$ cat src/rtl/gba_timer_bank.sv
`default_nettype none
// +--------------------------------------------------------------------------+
// | Module      : gba_timer_bank                                             |
// | Description : Bank of NUM_TIMERS GBA-style up-counters. The bank shares  |
// |               one free-running prescaler. Each timer has a reload        |
// |               register and a control register. A timer can be chained    |
// |               to the one below it (count-up cascade), and each timer     |
// |               raises an overflow interrupt.                              |
// | Ports       : internal_clock/reset - clock, async active-high reset      |
// |               wr_en/wr_idx/wr_ctrl/wr_data - register write port         |
// |                 (wr_ctrl=1 control register, 0 reload register)          |
// |               irq_ack   - per-timer acknowledge (latched-IRQ build only) |
// |               count_out - live counters, timer n at [n*WIDTH +: WIDTH]   |
// |               overflow  - 1-cycle wrap pulse per timer                   |
// |               irq       - interrupt request per timer                    |
// | Options     : define TIMER_IRQ_LATCH_EN for sticky, acknowledged IRQs;   |
// |               otherwise irq is the combinational overflow & irq_en pulse |
// | Revision    : 1.0 - initial release                                      |
// +--------------------------------------------------------------------------+
module gba_timer_bank #(
  parameter int NUM_TIMERS    = 4,
  parameter int WIDTH         = 16,
  parameter int PRESCALE_BITS = 10,
  localparam int IDX_W        = (NUM_TIMERS > 1) ? $clog2(NUM_TIMERS) : 1
) (
  input  logic                        internal_clock,
  input  logic                        reset,
  input  logic                        wr_en,
  input  logic [IDX_W-1:0]            wr_idx,
  input  logic                        wr_ctrl,
  input  logic [WIDTH-1:0]            wr_data,
  input  logic [NUM_TIMERS-1:0]       irq_ack,
  output logic [NUM_TIMERS*WIDTH-1:0] count_out,
  output logic [NUM_TIMERS-1:0]       overflow,
  output logic [NUM_TIMERS-1:0]       irq
);

  // The /1024 tap reads pre_q[9:0], so PRESCALE_BITS must be at least 10.
  logic [PRESCALE_BITS-1:0] pre_q, pre_d;
  logic [WIDTH-1:0]         cnt_q    [NUM_TIMERS];
  logic [WIDTH-1:0]         cnt_d    [NUM_TIMERS];
  logic [WIDTH-1:0]         reload_q [NUM_TIMERS];
  logic [WIDTH-1:0]         reload_d [NUM_TIMERS];
  logic [1:0]               presc_q  [NUM_TIMERS];
  logic [1:0]               presc_d  [NUM_TIMERS];
  logic [NUM_TIMERS-1:0]    cup_q, cup_d;
  logic [NUM_TIMERS-1:0]    irqen_q, irqen_d;
  logic [NUM_TIMERS-1:0]    en_q, en_d;
  logic [NUM_TIMERS-1:0]    irq_pulse;

  logic tick_64, tick_256, tick_1024;
  assign tick_64   = &pre_q[5:0];
  assign tick_256  = &pre_q[7:0];
  assign tick_1024 = &pre_q[9:0];

  always_comb begin : c_next
    logic carry;     // overflow of the timer below, for cascade ripple
    logic sel_tick;
    logic inc;
    logic ctrl_wr;
    logic rel_wr;
    logic stopping;
    logic starting;
    logic wrap;

    pre_d     = pre_q + PRESCALE_BITS'(1);
    cnt_d     = cnt_q;
    reload_d  = reload_q;
    presc_d   = presc_q;
    cup_d     = cup_q;
    irqen_d   = irqen_q;
    en_d      = en_q;
    overflow  = '0;
    irq_pulse = '0;
    carry     = 1'b0;

    // Timers are evaluated in ascending order so a wrap chain can ripple
    // through the whole bank in a single cycle.
    for (int n = 0; n < NUM_TIMERS; n++) begin
      case (presc_q[n])
        2'b00:   sel_tick = 1'b1;
        2'b01:   sel_tick = tick_64;
        2'b10:   sel_tick = tick_256;
        default: sel_tick = tick_1024;
      endcase

      inc      = (cup_q[n] && n > 0) ? carry : sel_tick;
      ctrl_wr  = wr_en & wr_ctrl & (wr_idx == IDX_W'(n));
      rel_wr   = wr_en & ~wr_ctrl & (wr_idx == IDX_W'(n));
      stopping = ctrl_wr & ~wr_data[7];
      starting = ctrl_wr & wr_data[7] & ~en_q[n];
      wrap     = 1'b0;

      if (ctrl_wr) begin
        presc_d[n] = wr_data[1:0];
        cup_d[n]   = wr_data[2];
        irqen_d[n] = wr_data[6];
        en_d[n]    = wr_data[7];
      end

      // A wrap in the same cycle still reads reload_q, i.e. the old value.
      if (rel_wr) begin
        reload_d[n] = wr_data;
      end

      if (starting) begin
        cnt_d[n] = reload_q[n];
      end else if (en_q[n] && !stopping && inc) begin
        if (&cnt_q[n]) begin
          cnt_d[n] = reload_q[n];
          wrap     = 1'b1;
        end else begin
          cnt_d[n] = cnt_q[n] + WIDTH'(1);
        end
      end

      overflow[n]  = wrap;
      irq_pulse[n] = wrap & irqen_q[n];
      carry        = wrap;
    end
  end

  always_ff @(posedge internal_clock or posedge reset) begin
    if (reset) begin
      pre_q   <= '0;
      cup_q   <= '0;
      irqen_q <= '0;
      en_q    <= '0;
      for (int n = 0; n < NUM_TIMERS; n++) begin
        cnt_q[n]    <= '0;
        reload_q[n] <= '0;
        presc_q[n]  <= '0;
      end
    end else begin
      pre_q    <= pre_d;
      cnt_q    <= cnt_d;
      reload_q <= reload_d;
      presc_q  <= presc_d;
      cup_q    <= cup_d;
      irqen_q  <= irqen_d;
      en_q     <= en_d;
    end
  end

  for (genvar n = 0; n < NUM_TIMERS; n++) begin : g_count_out
    assign count_out[n*WIDTH +: WIDTH] = cnt_q[n];
  end

`ifdef TIMER_IRQ_LATCH_EN
  logic [NUM_TIMERS-1:0] irq_q, irq_d;

  // A new overflow takes priority over an acknowledge in the same cycle.
  always_comb begin
    irq_d = irq_pulse | (irq_q & ~irq_ack);
  end

  always_ff @(posedge internal_clock or posedge reset) begin
    if (reset) begin
      irq_q <= '0;
    end else begin
      irq_q <= irq_d;
    end
  end

  assign irq = irq_q;
`else
  logic unused_irq_ack;
  assign unused_irq_ack = ^irq_ack;
  assign irq            = irq_pulse;
`endif

endmodule
`default_nettype wire

$ cat config.mk
export PLATFORM = asap7
export DESIGN_NAME = gba_timer_bank
export DESIGN_NICKNAME = d
export VERILOG_FILES = /design/src/rtl/gba_timer_bank.sv
export SDC_FILE = /design/constraint.sdc
export NUM_CORES = 1
export LEC_CHECK = 0
export BUFFER_PORTS_ARGS = -buffer_cell BUFx2_ASAP7_75t_R
export CAP_MARGIN = 20
export CORE_MARGIN = 0.75
export CORE_UTILIZATION = 31
export CORNER = TC
export DETAILED_ROUTE_END_ITERATION = 8
export HOLD_SLACK_MARGIN = 3.0
export PLACE_DENSITY_LB_ADDON = 0.05
export SLEW_MARGIN = 20
export SYNTH_ARGS = -nofsm -noshare
export SYNTH_HDL_FRONTEND = slang
export SYNTH_SLANG_ARGS = --single-unit
$ cat constraint.sdc
# times in ps, capacitances in fF
create_clock -name internal_clock -period 1317 [get_ports internal_clock]
set_input_delay 131.7 -clock internal_clock [delete_from_list [all_inputs] [get_ports internal_clock]]
set_output_delay 131.7 -clock internal_clock [all_outputs]
set_load 2 [all_outputs]
==> metrics.csv, run 1 <==
metric,value,unit
status,"complete, no violations",
finalCriticalPeriod,701,ps
fin_hold_ws,53.7,ps
path_max_fanout,17,
wl,3180,um
synth.distinct_cells,40,
drc_errors,0,
core_area,400,um2
path_class,reg -> out,
die_h,21.6,um
via_per_inst,7.34,
area_delta_synth_final,16.4,%
syn-cell-area,125,um2
rr_worst_depth,8,
syn_area_per_cell,0.145,um2
ys_warn_count,1,
grt_max_degree,100,
fp.dieW,21.6,um
gp_congestion,0.530,
grtUsageTotal,8.50,%
cp.required,1185,ps
pwr-share-seq,41.8,%
io_pins,98,
p_leak,104,nW
rsz0062_at_grt,false,
peakVddDrop,0.000785,V
die-area,465,um2
cp_common_cell,OR5x1,
ys_seq_elements,157,
holdCritPathClass,reg -> reg,
cts.sinks,157,
crit_cells,9,
tns,0,ps
finalSetupViolCount,0,
insertion_delay,93,ps
place_hpwl,2120,um
clk_path_buf_depth,2,
end_kind,output pin,
fill_cells,2059,
drv_slew,0,
hold_violations,0,
crit_buf_inv,2,
vias,9184,
p_sw_share,34.3,%
finalClockSkew,9.86,ps
power.switching,0.000187,W
async_reset_ff_share,100,%
cts_setup_buffers,0,
drv_cap,0,
rows,74,
postLayoutCoreUtil,36.3,%
p_int,0.000358,W
antenna_cells,0,
critPathArrivalTime,569,ps
slowest_delay,85,ps
path_cells,OR4x2 -> OR5x1 -> OR3x1 -> OR5x1 -> AO211x2 -> AND2x4 -> OR5x1 -> INVx1 -> BUFx2,
crit_slowest_cell,DFFASRHQNx1,
drive_gt1_share,28.5,%
cts_buffers,17,
dp_worst_setup_slack,693,ps
setup_ws,616,ps
hold_buffers,0,
start_util,31.2,%
cts_tree,built,
p_per_area,3750,nW/um2
ant_nets,0,
io_buffers,93,
grt_pass1_wl,4740,um
fmax,1430,MHz
nets,1117,
cp-start-kind,flop,
power,0.000546,W
p_comb_share,33.0,%
hold_depth,1,
wl_per_cell,2.54,um
cts-root-buf,BUFx4,
globalRouteOverflowTotal,0,
clkPwrFrac,25.2,%
layout_common_cells,"DFFASRHQNx1 (157), TIEHIx1 (157), OA21x2 (112)",
synth-seq-area-share,47.7,%
post-route-period-util,53.2,%
dr.pass1.iters,3,
drt_iter0_drc,264,
htree_levels,4,
cts-resized-gates,0,
path_clk_slew,16,ps
tightestPinTransition,274,ps
relSlewSlack,14.3,%
grt_pass1_vias,8035,
synth_ff_type,DFFASRHQNx1,
cp_top_family,simple AND/OR/NAND/NOR gates,
synthCells,862,
## registers in the layout, indices dropped and copies added (netlist names)
register and cells:
pre_q 10, en_q 4, irqen_q 4, presc_q 8, reload_q 64, cup_q 3, count_out 64
## cells by family (layout without fill, tap and decap cells)
group           count (synthesis)  after routing  share of synthesized area, %
compound gates                283            283                          25.1
flops                         157            157                          47.7
xor+xnor                       11             11                          1.41
other cells                     1            157                        0.0350
buf+inv                       147            232                          6.39
simple gates                  263            263                          19.4
## synth_stat cells (12+ instances only)
library cell	n	area (um2)
OAI21x1	43	5.02
AO21x1	53	4.64
OR3x1	71	6.21
OR4x1	33	3.37
OA21x2	112	11.4
INVx1	103	4.51
AO32x1	13	1.52
AND2x2	15	1.31
DFFASRHQNx1	157	59.5
NOR2x1	19	1.66
AO22x1	12	1.57
OA211x2	14	1.63
NAND2x1	87	7.61
OR2x2	14	1.22
BUFx2	38	2.77
## per-stage QoR
step	area, um2	instances
after floorplan	132	1018
after global placement	140	1220
after detailed placement	140	1220
after CTS	145	1251
after global routing	145	1251
final	145	1251
## layout make-up
class                      count  area, um2  area share (%)
clock buffer                  29       5.38            3.70
clock inverter                 2      0.160           0.110
inverter                     103       4.55            3.13
multi-input combinational    557       57.3            39.4
sequential                   157       59.5            40.9
tap                          148       4.32            2.97
tie                          157       6.87            4.72
timing repair buffer          98       7.28            5.01
## final timing paths
kind | from | end | slack, ps
setup / recovery | count_out[0] | irq[3] | 616
hold / removal | reload_q[27] | count_out[43] | 54
setup reg to reg | count_out[0] | count_out[32] | 801
hold reg to reg | reload_q[27] | count_out[43] | 54
max in group asynchronous | reset | count_out[40] | 1088
min in group asynchronous | reset | reload_q[1] | 56
## metal layers
layer | wire length [um] | global-route usage (%) | part of all wire (%) | vias to the layer above
M1 | - | - | - | 3308
M2 | 1440 | 21.4 | 45 | 5478
M3 | 1500 | 15.8 | 47 | 331
M4 | 176 | 2.59 | 5.5 | 67
M5 | 61 | 2.16 | 1.9 | 0
M6 | 0 | 0 | 0 | 0
M7 | 0 | 0 | 0 | -
## power groups by stage
| stage | Sequential [W] | Combinational, W | Clock (W) |
|---|---|---|---|
| finish | 0.000228 | 0.000180 | 0.000138 |
| global route | 0.000231 | 0.000191 | 0.000145 |
| CTS | 0.000228 | 0.000182 | 0.000140 |
| detailed placement | 0.000231 | 0.000182 | 0 |
| global placement | 0.000231 | 0.000181 | 0 |
| floorplan | 0.000223 | 0.000143 | 0 |
Power figures use the tool's default switching activity.
==> inputs of run 2 (changes only) <==
- clock period: 1317 -> 610 ps (I/O delays scaled with it)
==> run 2 against run 1 <==
Effect of this change: combinational power increased by 130%; critical path depth stayed put; cell area increased by 1.0%; critical path type unchanged.
==> metrics.csv, run 2 (synthesis gave the netlist of run 1 again) <==
metric,value,unit,change
drt_iter0_drc,209,,-21%
post-route-period-util,97.3,%,
p_leak,106,nW,+2.5%
finalClockSkew,6.77,ps,-3.09 ps
layout_common_cells,"DFFASRHQNx1 (157), TIEHIx1 (157), OA21x2 (112)",,
dp_worst_setup_slack,81.5,ps,-611 ps
hold_depth,2,,+1
die-area,465,um2,unchanged
postLayoutCoreUtil,36.7,%,+0.37 points
grt_pass1_wl,4730,um,-0.19%
die_h,21.6,um,unchanged
path_class,reg -> out,,
hold_path_startpoint,wr_data[12],,
wl_m3,1510,um,+0.53%
drc_errors,0,,unchanged
cts_tree,built,,
grt_max_degree,102,,+2.0%
route.m4.wl,180,um,+2.3%
status,"complete, no violations",,
htree_levels,4,,unchanged
dp.cells,1221,,+0.082%
vias,9280,,+1.0%
r2r-end,count_out[51],,
rsz0062_at_grt,false,,
cts.sinks,157,,unchanged
fp.dieW,21.6,um,unchanged
tns,0,ps,unchanged
insertion_delay,88,ps,-5 ps
path_clk_slew,16,ps,about the same
drive_gt1_share,30.3,%,+1.9 points
cp-start-kind,flop,,
fmax,1690,MHz,
p_per_area,7920,nW/um2,+110%
grt_pass1_vias,8213,,+2.2%
wl_per_cell,2.50,um,-1.9%
cp.required,549,ps,-636 ps
gp_congestion,0.548,,+3.5%
via_per_inst,7.28,,-0.86%
ant_nets,0,,unchanged
wl_m2,1440,um,+0.14%
place_hpwl,2110,um,-0.31%
critPathArrivalTime,532,ps,-36 ps
rows,74,,unchanged
setup_ws,16.5,ps,-600 ps
core_area,400,um2,unchanged
rrSetupSlack,117,ps,-685 ps
tightestPinTransition,231,ps,-43.6 ps
drv_cap,0,,unchanged
path_max_fanout,17,,unchanged
nets,1140,,+2.1%
grtUsageTotal,8.37,%,-0.13 points
io_pins,98,,unchanged
dr.pass1.iters,4,,+1
end_kind,output pin,,
cts-root-buf,BUFx4,,
clk_path_buf_depth,2,,unchanged
cts_buffers,17,,unchanged
finalSetupViolCount,0,,unchanged
hold_violations,0,,unchanged
start_util,31.2,%,unchanged
relSlewSlack,27.9,%,+14 points
holdCritPathClass,in -> reg,,
area_delta_synth_final,17.6,%,
fin_cells,1275,,+1.9%
finalCriticalPeriod,593,ps,
rr_worst_depth,8,,unchanged
antenna_cells,0,,unchanged
io_buffers,93,,unchanged
wl,3180,um,about the same
worstReg2RegStart,count_out[48],,
hold_end,reload_q[12],,
globalRouteOverflowTotal,0,,unchanged
drv_slew,0,,unchanged
peakVddDrop,0.00170,V,+120%
-- run 2: changes by cell type in the layout (fill, tap and decap cells not counted) --
cell and delta:
INVx3 +4, INVx4 -1, OR5x2 +1, OR3x2 +1
BUFx6f -1, BUFx2 +8, OR5x1 -1, BUFx8 -1
OR4x2 +2, OR4x1 -2, BUFx3 +18, OR3x1 -1
BUFx10 -3
-- run 2: repair_timing --
item	in CTS	in global routing
hold endpoints to repair	15	9
pin swaps	2	4
gates resized for setup	2	2
hold buffers	1	4
gates cloned	0	0
setup buffers	7	10
endpoints found under the setup margin	2	2
-- run 2: worst max-delay path, stage by stage (launching register included) --
cell and delay, ps:
DFFASRHQNx1 69, OR5x1 64, OR5x1 64, OR4x1 54
OR4x1 43, AO211x2 32, AND2x4 35, OR5x1 47
INVx1 10, BUFx2 21
-- run 2: final cells by class --
| cell class | instances | area (um2) |
|---|---|---|
| Clock inverter | 5 | 0.365 |
| Tap cell | 148 | 4.32 |
| Fill cell | 2095 | 253 |
| Inverter | 103 | 4.55 |
| Sequential cell | 157 | 59.5 |
| Timing Repair Buffer | 121 | 9.27 |
| Tie cell | 157 | 6.87 |
| Clock buffer | 27 | 4.61 |
| Multi-Input combinational cell | 557 | 57.4 |
-- run 2: worst max path at each step --
| stage | startpoint | end | slack [ps] | cells after the start |
|---|---|---|---|---|
| floorplan | count_out[34] | overflow[3] | 116 | 11 |
| global route | count_out[2] | irq[3] | 0.2 | 9 |
| finish | count_out[35] | irq[3] | 17 | 9 |
| detailed placement | count_out[0] | irq[3] | 82 | 9 |
| CTS | pre_q[1] | irq[3] | 2 | 9 |
| global placement | count_out[0] | irq[3] | 80 | 9 |
-- run 2: routing by layer --
| layer | share of wire, % | global-route usage (%) |
|---|---|---|
| M2 | 45 | 21.1 |
| M3 | 47 | 15.9 |
| M4 | 5.7 | 2.52 |
| M5 | 1.5 | 1.55 |
| M6 | 0 | 0 |
| M7 | 0 | 0 |
-- run 2: stage by stage --
step                      power [W]  cell area (um2)  hold slack (ps)
final                       0.00116              147             9.24
after global routing        0.00121              147             3.05
after CTS                   0.00117              146             3.38
after detailed placement   0.000890              140             59.1
after global placement     0.000890              140             58.7
after floorplan            0.000790              132             57.1
-- run 2: power breakdown --
group / switching, W / internal, W / total (W) / leakage (nW)
Combinational: 0.000208 / 0.000201 / 0.000409 / 69.9
Clock: 0.000117 / 0.000153 / 0.000269 / 6.95
Sequential: 0.0000812 / 0.000403 / 0.000485 / 29.3
==> inputs of run 3 (changes only) <==
- CORE_ASPECT_RATIO: unset -> 2
==> run 3 against run 2 <==
Effect of this change: worst setup slack gained 2.2 ps; wire length rose by 0.60%; total power rose by 8.6%; combinational power decreased by 1%; final cell count up 4.0%; via count shrank 1.7%; cell area increased by 2.3%.
==> metrics.csv, run 3 (synthesis gave the netlist of run 1 again) <==
metric,value,unit,change
die-area,469,um2,+0.78%
drv_slew,0,,unchanged
post-route-period-util,96.9,%,-0.36 points
cp_common_cell,OR5x1,,
cts_buffers,17,,unchanged
gp_congestion,0.546,,-0.36%
slowest_delay,73,ps,+4 ps
fp.dieW,15.7,um,-27%
nets,1133,,-0.61%
fmax,1690,MHz,+0.37%
wl_per_cell,2.41,um,-3.3%
insertion_delay,81,ps,-7 ps
rows,104,,+41%
drc_errors,0,,unchanged
peakVddDrop,0.00268,V,+58%
cp-start-kind,flop,,
worstReg2RegStart,count_out[1],,
path_cells,OR4x2 -> OR5x1 -> OR3x2 -> OR5x1 -> AO211x2 -> AND2x4 -> OR5x1 -> INVx1 -> BUFx2,,
tns,0,ps,unchanged
fin_hold_ws,5.89,ps,-3.35 ps
finalSetupViolCount,0,,unchanged
cp.required,549,ps,about the same
fill_cells,2066,,-1.4%
globalRouteOverflowTotal,0,,unchanged
wl_m2,1260,um,-13%
route.m4.wl,167,um,-7.2%
p_leak,109,nW,+2.8%
rsz0062_at_grt,false,,
core_area,397,um2,-0.75%
tightestPinTransition,192,ps,-39.0 ps
grtUsageTotal,8.41,%,+0.039 points
start_util,31.4,%,+0.24 points
critPathArrivalTime,530,ps,-2 ps
finalCriticalPeriod,591,ps,-2.21 ps
hold_violations,0,,unchanged
drv_cap,0,,unchanged
layout_common_cells,"DFFASRHQNx1 (157), TIEHIx1 (157), OA21x2 (112)",,
cts.sinks,157,,unchanged
holdCritPathClass,in -> async,,
postLayoutCoreUtil,37.8,%,+1.1 points
finalClockSkew,7.77,ps,+0.997 ps
cts-root-buf,BUFx8,,
io_buffers,93,,unchanged
crit_slowest_cell,DFFASRHQNx1,,
io_pins,98,,unchanged
end_kind,output pin,,
cts_tree,built,,
antenna_cells,0,,unchanged
stdcell_area,150,um2,+2.3%
path_class,reg -> out,,
dr.pass1.iters,3,,-1
grt_max_degree,67,,-34%
path_max_fanout,17,,unchanged
wl,3200,um,+0.60%
htree_levels,4,,unchanged
status,"complete, no violations",,
rr_worst_depth,8,,unchanged
via_per_inst,6.88,,-5.5%
path_clk_slew,13,ps,-3 ps
rrSetupSlack,120,ps,+3 ps
p_per_area,8400,nW/um2,+6.1%
relSlewSlack,40.1,%,+12 points
crit_start,count_out[1],,
place_hpwl,2240,um,+5.9%
area_delta_synth_final,20.3,%,
ant_nets,0,,unchanged
post_dp_cell_area,142,um2,+1.3%
wl_m3,1720,um,+14%
drt_iter0_drc,207,,-0.96%
clk_path_buf_depth,2,,unchanged
grt_pass1_wl,4830,um,+2.1%
hold_buffers,0,,-1
vias,9125,,-1.7%
grt_pass1_vias,8265,,+0.63%
die_h,29.9,um,+39%
drive_gt1_share,29.7,%,-0.65 points
r2r-end,count_out[32],,
run 3: cell count changes in the layout (fill, tap and decap cells not counted), sizes merged:
cell | before | now
BUF | 148 | 141
INV | 108 | 106
run 3: cell type report:
type | instances | area [um2] | share of cell area (%)
Inverter | 103 | 4.55 | 3.03
Timing Repair Buffer | 114 | 8.68 | 5.78
Tap cell | 208 | 6.07 | 4.04
Clock inverter | 3 | 0.233 | 0.155
Multi-Input combinational cell | 557 | 57.3 | 38.2
Clock buffer | 27 | 6.97 | 4.64
Tie cell | 157 | 6.87 | 4.57
Sequential cell | 157 | 59.5 | 39.6
run 3: how the worst max path moves through the flow:
stage | end | slack [ps] | cells past startpoint
2_1_floorplan | overflow[3] | 116 | 11
3_3_place_gp | irq[3] | 85 | 9
4_1_cts | irq[3] | 0.6 | 9
6_report | irq[3] | 19 | 9
3_5_place_dp | irq[3] | 81 | 9
5_1_grt | irq[3] | 1 | 9
run 3: critical path, delay by kind of cell, from the launching register on:
| family | cells | cell delay [ps] |
|---|---|---|
| AND/OR/NAND/NOR | 6 | 307 |
| flip-flops | 1 | 73 |
| AO/OA/AOI/OAI | 1 | 33 |
| buffers and inverters | 2 | 31 |
run 3: timing repair:
item                                    4_1_cts  5_1_grt
pin swaps                                     1        3
gates resized for setup                       1        2
cloned                                        0        0
setup buffers                                 3       11
hold endpoints to repair                      0        0
endpoints found under the setup margin        2        2
run 3: report_power, final:
group / leakage (nW) / switching (W) / internal (W)
registers: 29.3 / 0.0000849 / 0.000404
logic: 68.8 / 0.000202 / 0.000201
clock network: 11.0 / 0.000131 / 0.000239
run 3: per-stage QoR:
step	total power, W	setup slack, ps	instances
final	0.00126	18.7	1326
after global routing	0.00131	1.36	1326
after CTS	0.00126	0.592	1315
after detailed placement	0.000889	81.3	1282
after global placement	0.000888	84.5	1282
after floorplan	0.000790	116	1018
run 3: layer usage:
layer | GRT usage (%) | share of wire [%]
M4 | 1.94 | 5.2
M2 | 18.4 | 39
M5 | 1.91 | 1.8
M7 | 0 | 0
M3 | 18.4 | 54
M6 | 0 | 0
